[src/rtl/lift_controller.sv]
`timescale 1ns/1ps
// Three-floor toy-lift controller: input synchronisers, homing, call latching and sweep scheduling.
// Define LIFT_DOOR_DWELL_EN to add a timed door dwell (DWELL_CYCLES) after every stop.
module lift_controller #(
   parameter int unsigned SYNC_STAGES  = 2
`ifdef LIFT_DOOR_DWELL_EN
   , parameter int unsigned DWELL_CYCLES = 50000000
`endif
) (
   input  logic       clock,
   input  logic       reset,
   input  logic       bottom,
   input  logic       middle_minus,
   input  logic       middle_plus,
   input  logic       top,
   input  logic       call0,
   input  logic       call1,
   input  logic       call2,
   output logic       direction,
   output logic       enable,
   output logic [1:0] floor,
   output logic [2:0] pending
);

   localparam int unsigned IN_W = 7;

   typedef enum logic [2:0] {
      ST_HOMING,
      ST_IDLE,
      ST_MOVE_UP,
      ST_MOVE_DOWN,
      ST_ARRIVED
`ifdef LIFT_DOOR_DWELL_EN
      , ST_DWELL
`endif
   } state_t;

   state_t                           state;
   logic [IN_W-1:0]                  raw;
   logic [SYNC_STAGES-1:0][IN_W-1:0] sync_q;
   logic [IN_W-1:0]                  synced;
   logic                             at0, at1, at2, conflict;
   logic [2:0]                       calls, clr, pending_next;
   logic [1:0]                       sensed_floor;
   logic                             above, below;
   logic [1:0]                       prime_cnt;
   logic                             primed;

`ifdef LIFT_DOOR_DWELL_EN
   localparam int unsigned       DWELL_W    = 26;
   localparam logic [DWELL_W-1:0] DWELL_LOAD = DWELL_W'(DWELL_CYCLES - 1);
   logic [DWELL_W-1:0]           dwell_cnt;
`endif

   function automatic logic [2:0] floor_bit(input logic [1:0] f);
      floor_bit = (f == 2'd3) ? 3'b000 : (3'b001 << f);
   endfunction

   // Synchronisers idle high so nothing looks asserted straight out of reset.
   assign raw = {call2, call1, call0, top, middle_plus, middle_minus, bottom};

   always_ff @(posedge clock or posedge reset) begin
      if (reset) sync_q <= '1;
      else       sync_q <= {sync_q[SYNC_STAGES-2:0], raw};
   end

   assign synced   = sync_q[SYNC_STAGES-1];
   assign at0      = ~synced[0];
   assign at1      = ~synced[1] & ~synced[2];
   assign at2      = ~synced[3];
   assign calls    = ~synced[6:4];
   assign conflict = (at0 & at2) | (at0 & at1);
   assign primed   = (prime_cnt == 2'(SYNC_STAGES));

   always_comb begin
      sensed_floor = floor;
      if (at0)      sensed_floor = 2'd0;
      else if (at1) sensed_floor = 2'd1;
      else if (at2) sensed_floor = 2'd2;
   end

   // Outstanding calls relative to the confirmed floor.
   always_comb begin
      above = 1'b0;
      below = 1'b0;
      case (floor)
         2'd0:    above = |pending[2:1];
         2'd1:    begin above = pending[2]; below = pending[0]; end
         2'd2:    below = |pending[1:0];
         default: ;
      endcase
   end

   // Calls for the floor the lift is standing at are cleared; clear beats a new set.
   always_comb begin
      clr = 3'b000;
      case (state)
         ST_IDLE:    clr = floor_bit(floor);
         ST_ARRIVED: clr = floor_bit(sensed_floor);
`ifdef LIFT_DOOR_DWELL_EN
         ST_DWELL:   clr = floor_bit(floor);
`endif
         default:    ;
      endcase
      pending_next = (pending | calls) & ~clr;
   end

   always_ff @(posedge clock or posedge reset) begin
      if (reset) begin
         state     <= ST_HOMING;
         direction <= 1'b0;
         enable    <= 1'b1;
         floor     <= 2'b11;
         pending   <= 3'b000;
         prime_cnt <= 2'd0;
`ifdef LIFT_DOOR_DWELL_EN
         dwell_cnt <= '0;
`endif
      end else begin
         pending <= pending_next;
         if (!primed) prime_cnt <= prime_cnt + 2'd1;

         if (conflict) begin
            enable <= 1'b1;
            floor  <= 2'b11;
            state  <= ST_HOMING;
         end else begin
            case (state)
               // Motor stays off until the synchronisers hold real sensor values.
               ST_HOMING: begin
                  direction <= 1'b0;
                  if (at0) begin
                     enable <= 1'b1;
                     floor  <= 2'd0;
                     state  <= ST_IDLE;
                  end else begin
                     enable <= ~primed;
                  end
               end
               ST_IDLE: begin
                  enable <= 1'b1;
                  if (|(pending & floor_bit(floor))) begin
                     state <= ST_IDLE;
                  end else if (above && (direction || !below)) begin
                     direction <= 1'b1;
                     enable    <= 1'b0;
                     state     <= ST_MOVE_UP;
                  end else if (below) begin
                     direction <= 1'b0;
                     enable    <= 1'b0;
                     state     <= ST_MOVE_DOWN;
                  end
               end
               ST_MOVE_UP: begin
                  direction <= 1'b1;
                  enable    <= 1'b0;
                  if (at2) begin
                     enable <= 1'b1;
                     floor  <= 2'd2;
                     state  <= ST_ARRIVED;
                  end else if (at1) begin
                     floor <= 2'd1;
                     if (pending[1]) begin
                        enable <= 1'b1;
                        state  <= ST_ARRIVED;
                     end
                  end
               end
               ST_MOVE_DOWN: begin
                  direction <= 1'b0;
                  enable    <= 1'b0;
                  if (at0) begin
                     enable <= 1'b1;
                     floor  <= 2'd0;
                     state  <= ST_ARRIVED;
                  end else if (at1) begin
                     floor <= 2'd1;
                     if (pending[1]) begin
                        enable <= 1'b1;
                        state  <= ST_ARRIVED;
                     end
                  end
               end
               ST_ARRIVED: begin
                  enable <= 1'b1;
                  floor  <= sensed_floor;
`ifdef LIFT_DOOR_DWELL_EN
                  dwell_cnt <= DWELL_LOAD;
                  state     <= ST_DWELL;
`else
                  state     <= ST_IDLE;
`endif
               end
`ifdef LIFT_DOOR_DWELL_EN
               // A fresh call at this floor holds the doors open for another full dwell.
               ST_DWELL: begin
                  enable <= 1'b1;
                  if (|(calls & floor_bit(floor))) dwell_cnt <= DWELL_LOAD;
                  else if (dwell_cnt == '0)       state     <= ST_IDLE;
                  else                            dwell_cnt <= dwell_cnt - 1'b1;
               end
`endif
               default: begin
                  enable <= 1'b1;
                  state  <= ST_HOMING;
               end
            endcase
         end
      end
   end

endmodule

[config.mk]
export PLATFORM = ihp-sg13g2
export DESIGN_NAME = lift_controller
export DESIGN_NICKNAME = d
export VERILOG_FILES = /design/src/rtl/lift_controller.sv
export SDC_FILE = /design/constraint.sdc
export NUM_CORES = 1
export LEC_CHECK = 0
export ABC_AREA = 1
export BUFFER_PORTS_ARGS = -buffer_cell sg13g2_buf_2
export CAP_MARGIN = 20
export CORE_AREA = 22 22 111 114
export CTS_CLUSTER_SIZE = 5
export DETAILED_ROUTE_END_ITERATION = 12
export DIE_AREA = 0 0 133 136
export PLACE_DENSITY_LB_ADDON = 0.2
export SYNTH_ARGS = -nofsm -noshare
export SYNTH_HDL_FRONTEND = slang
export SYNTH_SLANG_ARGS = --single-unit
[constraint.sdc]
create_clock -name clock -period 2.55 [get_ports clock]
set_clock_uncertainty 0.05 [all_clocks]
set_input_delay 0.255 -clock clock [delete_from_list [all_inputs] [get_ports clock]]
set_output_delay 0.255 -clock clock [all_outputs]
set_load 0.1 [all_outputs]
After elaboration in Yosys (flattened, before gate mapping)
Cells that the tools add are included.
W data, S select, Z words.
Storage, ports and cells
  flip-flop bits (word level): 26
  bits of input ports: 9
  output and inout bits: 7
  word-level logic and storage cells: 91
Operators by class
  add/subtract/negate cells: 1
  eq/ne operators: 13
  shifts and indexed selects: 2
  mux-type cells: 38
  bitwise gates (word level): 15
  reduce and logical (&&, ||, !) cells: 14
Operators with widths (count)
  $mux W3: 11
  $mux W2: 8
  $pmux W3 S5: 1
  $mux W1: 12
  $eq A2 B2 Y1 const B: 4
  $pmux W2 S4: 1
  $and A3 B3 Y3: 2
  $eq A3 B2 Y1 const B: 2
  $ne A3 B3 Y1 const B: 2
  $not A1 Y1: 6
  $not A3 Y3: 2
  $pmux W3 S2: 1
  $reduce_or A2 Y1: 3
  $shl A1 B2 Y3 const A: 2
  $ne A5 B5 Y1 const B: 1
  $reduce_bool A5 Y1: 1
  $pmux W1 S2: 2
  $pmux W1 S4: 1
  $reduce_and A2 Y1: 2
  $reduce_and A4 Y1: 1
  $and A1 B1 Y1: 3
  $eq A3 B1 Y1 const B: 1
  $eq A3 B3 Y1 const B: 1
  $logic_not A3 Y1: 1
  other kinds (12): 12

Depth between registers and ports, before layout
Gate-level depths: netlist (run 1).
  word-level depth: 9
  mapped depth: 8
  depth with buffers taken out: 8

Worst setup path before layout (run 1)
No wires, ideal clock.
  path kind: reg2reg
  start point: reg pending[1]
  end point: reg direction
  setup time: 0.119 ns
  arrival: 1.073 ns
  required time: 2.381 ns
  slack: 1.308 ns
  stages on the path, launching flop included: 9
  path buffers: 0
  clock period less this slack: 1.242 ns
  cell sequence: dfrbpq_1 nand2_1 nand2_1 nand3_1 nand2_1 nand3_1 nand2_2 nand2_2 nand2_1
Between the ends
  longest elaborated chain between the ends: 8
  elaborated cells between the ends (all ways): 15
  classes of those cells: 2 x eq/ne; 5 x mux; 1 x bitwise; 7 x reduce/logical
Ends and longest elaborated chain
  start: declaration: line 22  | output logic [2:0] pending
  start signal: assignment: line 120  | pending <= pending_next;
  $reduce_or A2 Y1: line 89  | 2'd2: below = |pending[1:0];
  $pmux W1 S2: line 86  | case (floor)
  $logic_not A1 Y1: line 144  | end else if (above && (direction || !below)) begin
  $logic_or A1 B1 Y1: line 144
  $logic_and A1 B1 Y1: line 144
  $mux W1: line 144
  $mux W1: line 142  | if (|(pending & floor_bit(floor))) begin
  $pmux W1 S3: line 128  | case (state)
  end signal: assignment: line 131  | direction <= 1'b0;
  end signal: assignment: line 145  | direction <= 1'b1;
  end signal: assignment: line 149  | direction <= 1'b0;
  end: declaration: line 19  | output logic direction,
Parallel ways exist; a longest one is shown, timed or not. The select of a mux whose other input is x is not followed.
A chain may end at the register's enable or synchronous reset.

Final worst setup path (run 1)
  start point: reg floor[0]
  end point: out floor[0]
RTL lines
  start: declaration: line 21  | output logic [1:0] floor,
  start signal: assignment: line 186  | floor <= sensed_floor;
No word-level cell between the ends.

==> metrics.md, run 1 <==
| Metric | Value |
|---|---|
| RSZ-0062 raised after global routing | `no` |
| H-tree Lvls | `2` |
| Tap Cells | `0` |
| Pwr dens | `around 560 nW/um2` |
| Num rows | `24` |
| TritonCTS clock tree | `done` |
| R2R setup slack | `around 1.5 ns` |
| Number of failing hold endpoints at the final stage | `0` |
| Vias per std cell | `~5.6` |
| Die Width | `133 um` |
| DP HPWL | `3020 um` |
| Setup TNS | `0 ns` |
| Fin cells | `160` |
| #FFs+latches synth | `26` |
| First DRT Iteration DRCs | `39` |
| Clock slew at reported path FFs | `~0.050 ns` |
| Setup violators final | `0` |
| Top Ports | `16` |
| Crit. End Element | `primary output` |
| Worst hold margin | `roughly 0.11 ns` |
| Total Power | `0.00135 W` |
| Status | `finished clean` |
| DR WL/cell | `~23 um` |
| Reg2Reg Depth | `7` |
| Yosys Warn Count | `1` |
| Nets | `around 170` |
| Mapped cell area | `approximately 2100 um2` |
| Pins Over Slew Limit | `0` |
| Mapped Nets | `144` |
| Initial cell density of the core | `about a quarter` |
| Worst hold path class | `in2reg` |
| Vias | `between 800 and 900` |
| FILL cells | `about 560` |
| Worst rel slew slack | `between 90 and 100%` |
| Remaining global-route overflow | `0` |
| Pins over their fanout limit | `0` |
| Routability cong. | `approximately 0.48` |
| Cell count after synthesis | `approximately 140` |
| Ant. Diodes | `0` |
| Synth Area per Inst | `15.9 um2` |
| Die Area | `18,100 um2` |
| Multi-input logic area | `approximately 710 um2` |
| CTS root buffer | `buf_4` |
| Pin count of the biggest net entering global routing | `9` |
| Layout area overhead | `11.2%` |
| Post-CTS setup buffer count | `0` |
| Drt pass-1 iters | `4` |
| Tmin final | `1.10 ns` |
| Total of max-cap violations | `0` |
| PortBufs | `15` |
| Seq/Total Area, Yosys | `between 50 and 60%` |
| Post-route antenna net violation count | `0` |
| Clock Latency Late Sink | `between 0.15 and 0.2 ns` |
| Dpl cells | `roughly 150` |
| Crit path max fanout | `6` |
| Final period util | `43.0%` |
| Final wirelength | `3690 um` |
| Max Buffers Root-to-Sink | `2` |
| Worst-Margin Slew | `~0.23 ns` |
| TritonCTS buffer count | `5` |
| Resized Gates After CTS | `0` |
| Global-route wire length before repair | `approximately 6000 um` |
| Share of layout cells above drive strength 1 | `roughly a fifth` |
| Netlist cell types | `18` |
| Core Util, Final | `29.7%` |
| Critical Path RT | `approximately 2.3 ns` |
| CP startpoint kind | `flop` |
| CTS Hold Bufs | `0` |
| Number of global-route vias before repair | `about 950` |
| Global Route Usage Sum | `under 10%` |
| Hold path cells | `2` |
| Worst vdd ir | `between 3 and 4 mV` |
| Total core area | `about 8100 um2` |
| Maximum clock rate | `between 900 and 1000 MHz` |
| WS Path Type | `reg2out` |
| WP data arrival | `about 0.79 ns` |
| Leakage power | `roughly 360 nW` |
| CTS Sinks | `26` |
| Register area | `~1300 um2` |
| Die Y | `around 140 um` |
| # DRC | `0` |
| Initial antenna violation count | `0` |
## layout make-up
type                            count  share of cell area, %
Clock inverter                      2                  0.456
Sequential cell                    26                   53.3
Inverter                           28                   6.99
Multi-Input combinational cell     81                   29.6
Timing Repair Buffer               18                   6.61
Clock buffer                        5                   3.04
## layout by cell type (no fill, tap or decap), drive strengths merged
cell	n
inv	30
dfrbpq	26
buf	23
nand2	22
nand3	15
nor2	14
a21oi	10
nor3	8
nor2b	5
xor2	2
o21ai	2
nand2b	1
a221oi	1
nor4	1
## critical path, cell delays in order, from the launching register on
cell	delay (ns)
dfrbpq_1	0.23
inv_1	0.12
buf_2	0.25
## path summary, 6_finish.rpt
kind | start | endpoint
hold reg to reg | sync_q[5]$_DFF_PP1_ | synced[5]$_DFF_PP1_
min in group asynchronous | reset | sync_q[3]$_DFF_PP1_
max in group asynchronous | reset | pending[0]$_DFF_PP0_
setup reg to reg | floor[1]$_DFFE_PP1P_ | state[1]$_DFFE_PP0P_
hold / removal | middle_plus | sync_q[2]$_DFF_PP1_
setup / recovery | floor[0]$_DFFE_PP1P_ | floor[0]
## Yosys cell counts, drive strengths merged
cell type / count / area (um2)
nand3: 15 / 136
dfrbpq: 26 / 1270
nor4: 1 / 10.9
nor2b: 5 / 45.4
o21ai: 2 / 18.1
inv: 28 / 167
nor2: 14 / 105
a221oi: 1 / 14.5
nand2b: 1 / 9.07
a21oi: 10 / 96.2
nand2: 22 / 171
xor2: 2 / 29.0
nor3: 8 / 72.6
## per-stage QoR
stage | cell area [um2] | setup WS [ns]
3_3_place_gp | 2310 | 1.43
4_1_cts | 2390 | 1.44
5_1_grt | 2390 | 1.33
6_report | 2390 | 1.45
2_1_floorplan | 2150 | 1.31
3_5_place_dp | 2310 | 1.39
## power breakdown
| part | switching [W] | internal, W |
|---|---|---|
| Clock | 0.0000814 | 0.0000748 |
| Combinational | 0.000361 | 0.000137 |
| Sequential | 0.0000517 | 0.000641 |
## logic make-up (layout without fill, tap and decap cells)
family                 after synthesis  in the layout  synth area share, %
buffers and inverters               28             53                 7.77
flip-flops                          26             26                 59.3
XOR/XNOR                             2              2                 1.35
AO/OA/AOI/OAI                       13             13                 6.00
AND/OR/NAND/NOR                     66             66                 25.6
## state kept, by name (all words and copies together), names as in the netlist
signal	flops
floor	2
pending	3
state	3
direction	1
prime_cnt	2
sync_q	7
synced	7
enable	1
## per-layer routing
metal | vias to the layer above | GRT usage [%] | part of all wire (%) | wire (um)
Metal5 | - | 0 | 0 | 0
Metal4 | 0 | 0 | 1.4 | 52
Metal3 | 6 | 4.92 | 44 | 1620
Metal2 | 397 | 7.85 | 55 | 2010
Metal1 | 495 | - | - | -
Note: power is estimated with default switching activity, not from simulation.
==> inputs of run 2 (changes only) <==
--- a/config.mk
+++ b/config.mk
@@ -5,13 +5,13 @@
 export SDC_FILE = /design/constraint.sdc
 export NUM_CORES = 1
 export LEC_CHECK = 0
-export ABC_AREA = 1
+export ABC_AREA = 0
 export BUFFER_PORTS_ARGS = -buffer_cell sg13g2_buf_2
 export CAP_MARGIN = 20
-export CORE_AREA = 22 22 111 114
+export CORE_AREA = 22 22 115 118
 export CTS_CLUSTER_SIZE = 5
 export DETAILED_ROUTE_END_ITERATION = 12
-export DIE_AREA = 0 0 133 136
+export DIE_AREA = 0 0 137 140
 export PLACE_DENSITY_LB_ADDON = 0.2
 export SYNTH_ARGS = -nofsm -noshare
 export SYNTH_HDL_FRONTEND = slang
==> constraint.sdc (replaced) <==
create_clock -name clock -period 0.95 [get_ports clock]
set_clock_uncertainty 0.05 [all_clocks]
set_input_delay 0.095 -clock clock [delete_from_list [all_inputs] [get_ports clock]]
set_output_delay 0.095 -clock clock [all_outputs]
set_load 0.1 [all_outputs]
==> run 2 against run 1 <==
Compared with the run above:
- the flow now finishes with violations (negative setup slack)
- die area grew 6.0%
- utilization grew 5.3 points
- area after synthesis grew 8.1%
- total power grew to 3.0 times the previous value
- non-clock buffer count grew 40
- largest cell class unchanged
- critical path depth grew 3
- sequential power grew to 2.7 times the previous value
- combinational power grew to 3.3 times the previous value
- design area grew 28%
- worst hold slack gained 0.032 ns
==> metrics.md, run 2 <==
| Metric | Value |
|---|---|
| Status | `finished with violations (was finished clean)` |
| Failing checks | `negative setup slack` |
| Pins Over Slew Limit | `0 (unchanged)` |
| Setup violators final | `7 (was 0)` |
| FILL cells | `581 (was 559)` |
| Number of failing hold endpoints at the final stage | `0 (unchanged)` |
| Global-route wire length before repair | `7420 um (was 5960 um)` |
| Setup ws final | `-0.0653 ns (was 1.45 ns)` |
| Die Y | `140 um (was 136 um)` |
| Multi-input logic area | `971 um2 (was 708 um2)` |
| Max Buffers Root-to-Sink | `2 (unchanged)` |
| Num rows | `25 (was 24)` |
| TritonCTS buffer count | `5 (unchanged)` |
| Global Route Usage Sum | `3.43% (was 3.09%)` |
| CTS root buffer | `buf_4 (unchanged)` |
| Register area | `1290 um2 (was 1270 um2)` |
| Tap Cells | `0 (unchanged)` |
| Post-synth top cells | `dfrbpq_1 (26), nor2_1 (20), inv_1 (15) (was dfrbpq_1 (26), inv_1 (22), nand2_1 (19))` |
| First DRT Iteration DRCs | `47 (was 39)` |
| CTS Sinks | `26 (unchanged)` |
| Ant. Diodes | `0 (unchanged)` |
| Remaining global-route overflow | `0 (unchanged)` |
| Worst vdd ir | `5.71 mV (was 3.84 mV)` |
| CP startpoint kind | `flop (unchanged)` |
| Final period util | `107%` |
| Critical path's top delay family | `multiplexers (was buffers and inverters)` |
| Nets | `209 (was 169)` |
| Die Area | `19,200 um2 (was 18,100 um2)` |
| Worst hold path class | `reg2reg (was in2reg)` |
| Most frequent cells in the layout | `buf_2 (28), buf_1 (18), dfrbpq_1 (18) (was dfrbpq_1 (26), inv_1 (24), nand2_1 (19))` |
| #FFs+latches synth | `26 (unchanged)` |
| Vias per std cell | `5.71 (was 5.61)` |
| Pins over their fanout limit | `0 (unchanged)` |
| Setup TNS | `-0.258 ns (was 0 ns)` |
| DR WL/cell | `22.7 um (was 23.0 um)` |
| DP HPWL | `3380 um (was 3020 um)` |
| Area share of the largest cell type after synthesis | `54.8% (was 59.3%)` |
| Maximum clock rate | `985 MHz` |
| Seq/Total Area, Yosys | `54.8% (was 59.3%)` |
| Synth top area cells | `dfrbpq_1 (55%), nor2_1 (6.3%), o21ai_1 (4.7%), a221oi_1 (4.4%), a21oi_1 (3.5%) (was dfrbpq_1 (59%), nand2_1 (6.4%), nand3_1 (6.3%), inv_1 (5.6%), nor2_1 (4.4%))` |
| Crit-path slowest cell | `dfrbpq_2 (was buf_2)` |
| Netlist cell types | `24 (was 18)` |
| Drt pass-1 iters | `4 (unchanged)` |
| Top Ports | `16 (unchanged)` |
| Tmin final | `roughly 1 ns` |
| Mapped cell area | `2320 um2 (was 2150 um2)` |
| WP data arrival | `1.05 ns (was 0.79 ns)` |
| Layout area overhead | `31.7% (was 11.2%)` |
| Clock slew at reported path FFs | `0.05 ns (about the same)` |
| WS Path Type | `reg2reg (was reg2out)` |
| Worst hold margin | `0.146 ns (was 0.114 ns)` |
| Critical Path RT | `0.98 ns (was 2.25 ns)` |
| Total of max-cap violations | `0 (unchanged)` |
| Share of layout cells above drive strength 1 | `30.3% (was 19.4%)` |
| Worst path bufs/invs | `1 (was 2)` |
| H-tree Lvls | `2 (unchanged)` |
| Leakage power | `371 nW (was 358 nW)` |
| Crit path max fanout | `3 (was 6)` |
| Main flop type after synthesis | `dfrbpq_1 (unchanged)` |
| PortBufs | `15 (unchanged)` |
| Mapped Nets | `149 (was 144)` |
| Synth Area per Inst | `16.6 um2 (was 15.9 um2)` |
| Worst-Margin Slew | `0.231 ns (was 0.227 ns)` |
| Initial antenna violation count | `0 (unchanged)` |
| Worst rel slew slack | `90.8% (was 90.9%)` |
| Initial cell density of the core | `26.5% (was 26.7%)` |
| Top-count cell post-synth | `dfrbpq_1 (unchanged)` |
| Clock Latency Late Sink | `0.20 ns (was 0.19 ns)` |
| Routability cong. | `0.490 (was 0.479)` |
| Vias | `1,148 (was 898)` |
| Pin count of the biggest net entering global routing | `9 (unchanged)` |
| Commonest non-fill, non-tap cell in the layout | `buf_2 (was dfrbpq_1)` |
| Die Width | `137 um (was 133 um)` |
| # DRC | `0 (unchanged)` |
| TritonCTS clock tree | `done (unchanged)` |
| Cell Area, Placed | `2680 um2 (was 2310 um2)` |
| RSZ-0062 raised after global routing | `yes (was no)` |
| Yosys Warn Count | `1 (unchanged)` |
| Pwr dens | `1300 nW/um2 (was 564 nW/um2)` |
| Slowest Stage Delay on Critical Path | `0.21 ns (was 0.25 ns)` |
| Final wirelength | `4550 um (was 3690 um)` |
| Total core area | `8750 um2 (was 8060 um2)` |
| Post-route antenna net violation count | `0 (unchanged)` |
| Crit. End Element | `flop (was primary output)` |
| Biggest area consumer among synthesized cells | `dfrbpq_1 (unchanged)` |
| Cell count after synthesis | `140 (was 135)` |
| Cells along the critical path | `buf_8 -> mux2_1 -> o21ai_1 -> mux2_1 -> and4_1 (was inv_1 -> buf_2)` |
| CP dominant cell by count | `mux2_1` |
| Number of global-route vias before repair | `1,221 (was 952)` |
| Final Instance Area | `3060 um2 (was 2390 um2)` |
run 2: final timing paths:
| check | from | slack, ns | to | depth (start not counted) |
|---|---|---|---|---|
| max | state[0]$_DFFE_PP0P_ | -0.07 | enable$_DFF_PP1_ | 5 |
| min | sync_q[0]$_DFF_PP1_ | 0.15 | synced[0]$_DFF_PP1_ | 0 |
| max reg2reg | state[0]$_DFFE_PP0P_ | -0.07 | enable$_DFF_PP1_ | 5 |
| min reg2reg | sync_q[0]$_DFF_PP1_ | 0.15 | synced[0]$_DFF_PP1_ | 0 |
| max in group asynchronous | reset | 0.44 | sync_q[0]$_DFF_PP1_ | 3 |
| min in group asynchronous | reset | 0.24 | prime_cnt[1]$_DFFE_PP0N_ | 2 |
run 2: timing repair:
| item | in CTS | in global routing |
|---|---|---|
| resized for setup | 8 | 21 |
| pin swaps | 8 | 8 |
| endpoints found under the setup margin | 10 | 11 |
| endpoints found under the hold margin | 7 | 0 |
| setup buffers | 6 | 3 |
| hold buffers | 7 | 0 |
run 2: where the power goes:
group	internal, W	total [W]	switching (W)
Combinational	0.000652	0.00166	0.00101
Sequential	0.00173	0.00187	0.000143
Clock	0.000213	0.000449	0.000236
Total	0.00259	0.00398	0.00139
run 2: routing by layer:
metal   up-vias  share of wire (%)  routed length (um)  GRT usage (%)
Metal1      621                  -                   -              -
Metal3       24                 42                1920           5.20
Metal5        -                  0                   0              0
Metal4        0                1.6                  72              0
Metal2      503                 56                2560           9.04
run 2: area by class of cell:
class                           count  share of cell area [%]
Sequential cell                    26                    42.1
Clock buffer                        6                    2.61
Clock inverter                      2                   0.356
Inverter                           15                    3.08
Multi-Input combinational cell     94                    31.7
Timing Repair Buffer               58                    20.1
run 2: logic make-up (layout without fill, tap and decap cells):
logic type,after synthesis,count (layout),share of synthesized area (%)
simple gates,56,56,21.0
compound gates,35,35,16.2
flops,26,26,54.8
buf+inv,20,81,5.70
mux,2,2,1.56
xor+xnor,1,1,0.625
run 2: worst reg2reg max path, stage by stage, from the launching register on:
cell and delay (ns):
dfrbpq_2 0.21, buf_8 0.07, mux2_1 0.16, o21ai_1 0.13, mux2_1 0.13, and4_1 0.14
run 2: stage by stage:
| step | total power [W] | instances | setup WS, ns | util [%] |
|---|---|---|---|---|
| finish | 0.00398 | 201 | -0.0653 | 34.9 |
| global route | 0.00418 | 201 | -0.0992 | 34.9 |
| CTS | 0.00387 | 199 | -0.0415 | 33.8 |
| detailed placement | 0.00331 | 178 | -0.0542 | 30.6 |
| global placement | 0.00330 | 178 | -0.0811 | 30.6 |
| floorplan | 0.00290 | 140 | -0.0317 | - |
==> inputs of run 3 (changes only) <==
--- a/config.mk
+++ b/config.mk
@@ -16,3 +16,4 @@
 export SYNTH_ARGS = -nofsm -noshare
 export SYNTH_HDL_FRONTEND = slang
 export SYNTH_SLANG_ARGS = --single-unit
+export TNS_END_PERCENT = 10
==> run 3 against run 2 <==
Compared with the run above:
- the flow still finishes with violations (negative setup slack)
- critical path depth stayed put
- critical endpoint unchanged
- combinational power up 2%
- global-route usage about the same
- worst hold slack got worse by 0.0040 ns
- first-iteration DRC count is 45% higher
- die area stayed put
- flip-flop and latch count is the same
- via count grew 0.52%
- sequential power about the same
==> metrics.md, run 3 (synthesized netlist as in run 2, its figures left out) <==
| Metric | Value |
|---|---|
| Tmin final | `1.01 ns (was 1.02 ns)` |
| TritonCTS clock tree | `done (unchanged)` |
| DP HPWL | `3470 um (was 3380 um)` |
| FILL cells | `585 (was 581)` |
| Number of global-route vias before repair | `1,181 (was 1,221)` |
| Die Area | `19,200 um2 (unchanged)` |
| Leakage power | `375 nW (was 371 nW)` |
| Status | `finished with violations (unchanged)` |
| Most frequent cells in the layout | `buf_1 (24), buf_2 (19), dfrbpq_1 (18) (was buf_2 (28), buf_1 (18), dfrbpq_1 (18))` |
| Final wirelength | `4570 um (was 4550 um)` |
| Clock share of power | `11.0% (was 11.3%)` |
| Remaining global-route overflow | `0 (unchanged)` |
| Pins over their fanout limit | `0 (unchanged)` |
| Total core area | `8750 um2 (unchanged)` |
| Die Width | `137 um (unchanged)` |
| First DRT Iteration DRCs | `68 (was 47)` |
| WP data arrival | `1.05 ns (about the same)` |
| Fin cells | `198 (was 201)` |
| Pwr dens | `1340 nW/um2 (was 1300 nW/um2)` |
| # DRC | `0 (unchanged)` |
| Setup ws final | `-0.0626 ns (was -0.0653 ns)` |
| Nets | `207 (was 209)` |
| CTS Sinks | `26 (unchanged)` |
| Clock Latency Late Sink | `0.20 ns (about the same)` |
| Clock slew at reported path FFs | `0.05 ns (about the same)` |
| Internal power | `0.00262 W (was 0.00259 W)` |
| Drt pass-1 iters | `4 (unchanged)` |
| CTS root buffer | `buf_4 (unchanged)` |
| TritonCTS buffer count | `5 (unchanged)` |
| Global Route Usage Sum | `3.45% (was 3.43%)` |
| Setup violators final | `5 (was 7)` |
| Failing checks | `negative setup slack (unchanged)` |
| Initial antenna violation count | `0 (unchanged)` |
| Final period util | `107% (about the same)` |
| Vias | `1,154 (was 1,148)` |
| Sw Ratio | `34.5% (was 34.9%)` |
| Total of max-cap violations | `0 (unchanged)` |
| Global-route wire length before repair | `7410 um (was 7420 um)` |
| PortBufs | `15 (unchanged)` |
| Vias per std cell | `5.83 (was 5.71)` |
| Num rows | `25 (unchanged)` |
| RSZ-0062 raised after global routing | `yes (unchanged)` |
| Number of failing hold endpoints at the final stage | `0 (unchanged)` |
| Crit. End Element | `flop (unchanged)` |
| Worst vdd ir | `6.62 mV (was 5.71 mV)` |
| Critical Path RT | `0.98 ns (about the same)` |
| Comb pwr share | `42.5% (was 41.8%)` |
| Worst rel slew slack | `90.6% (was 90.8%)` |
| Top Ports | `16 (unchanged)` |
| Worst hold path class | `reg2reg (unchanged)` |
| Max Buffers Root-to-Sink | `2 (unchanged)` |
| Routability cong. | `0.484 (was 0.490)` |
| Pin count of the biggest net entering global routing | `9 (unchanged)` |
| Post-route antenna net violation count | `0 (unchanged)` |
| Layout area overhead | `29.1% (was 31.7%)` |
| Crit path max fanout | `3 (unchanged)` |
| Initial cell density of the core | `26.5% (unchanged)` |
| Tap Cells | `0 (unchanged)` |
| Die Y | `140 um (unchanged)` |
| Ant. Diodes | `0 (unchanged)` |
| Dpl cells | `180 (was 178)` |
| H-tree Lvls | `2 (unchanged)` |
| Sw power | `0.00138 W (was 0.00139 W)` |
| Worst-Margin Slew | `0.235 ns (was 0.231 ns)` |
| Maximum clock rate | `988 MHz (was 985 MHz)` |
| Register share of total power | `46.5% (was 46.9%)` |
| CP startpoint kind | `flop (unchanged)` |
| Commonest non-fill, non-tap cell in the layout | `buf_1 (was buf_2)` |
| Pins Over Slew Limit | `0 (unchanged)` |
| Share of layout cells above drive strength 1 | `24.2% (was 30.3%)` |
| DR WL/cell | `23.1 um (was 22.7 um)` |
| WS Path Type | `reg2reg (unchanged)` |
| Pre-CTS setup slack | `-0.0952 ns (was -0.0542 ns)` |
==> run 3: routing by layer <==
metal	vias to the layer above	track usage, %	routed length [um]
Metal3	24	5.14	1980
Metal4	0	0	138
Metal1	614	-	-
Metal2	516	9.22	2440
Metal5	-	0	0
==> run 3: worst max-delay path, stage by stage, from the launching register on <==
cell,delay (ns)
dfrbpq_2,0.21
buf_8,0.08
mux2_1,0.16
o21ai_1,0.12
mux2_1,0.12
and4_1,0.15
==> run 3: power groups by stage <==
stage,Clock (W),Combinational [W],Sequential (W)
6_report,0.000440,0.00170,0.00186
3_3_place_gp,0,0.00144,0.00186
5_1_grt,0.000502,0.00182,0.00188
3_5_place_dp,0,0.00145,0.00186
2_1_floorplan,0,0.000824,0.00206
4_1_cts,0.000459,0.00162,0.00185
==> run 3: worst paths after layout <==
| path | startpoint | end | slack [ns] | depth (start not counted) |
|---|---|---|---|---|
| max in group asynchronous | reset | synced[0]$_DFF_PP1_ | 0.47 | 3 |
| min in group asynchronous | reset | synced[1]$_DFF_PP1_ | 0.26 | 3 |
| worst max-delay path | state[0]$_DFFE_PP0P_ | enable$_DFF_PP1_ | -0.06 | 5 |
| worst max register to register | state[0]$_DFFE_PP0P_ | enable$_DFF_PP1_ | -0.06 | 5 |
| worst min register to register | sync_q[2]$_DFF_PP1_ | synced[2]$_DFF_PP1_ | 0.14 | 0 |
| worst min-delay path | sync_q[2]$_DFF_PP1_ | synced[2]$_DFF_PP1_ | 0.14 | 0 |
==> run 3: per-stage QoR <==
stage	hold WS [ns]	cell area [um2]	utilization [%]	power, W	setup TNS [ns]
after detailed placement	0.134	2650	30.2	0.00331	-0.293
final	0.142	3000	34.2	0.00400	-0.208
after global routing	0.152	3000	34.2	0.00421	-0.664
after floorplan	0.0958	2330	-	0.00288	-0.157
after global placement	0.135	2650	30.2	0.00330	-0.156
after CTS	0.145	2950	33.7	0.00394	-0.188
==> run 3: layout make-up <==
class                   instances  area [um2]  share of cell area [%]
clock buffers                   5        72.6                    2.42
clock inverters                 2        10.9                   0.363
inverters                      15        85.3                    2.85
multi-input cells              94         956                    31.9
flip-flops and latches         26        1290                    43.0
repair buffers                 56         584                    19.5
==> run 3: what timing repair did <==
item,CTS,global route
pin swaps,6,3
hold buffers,7,0
setup buffers,4,0
cloned,0,0
gates resized for setup,13,11
endpoints found under the hold margin,7,0
setup endpoints to repair,9,12
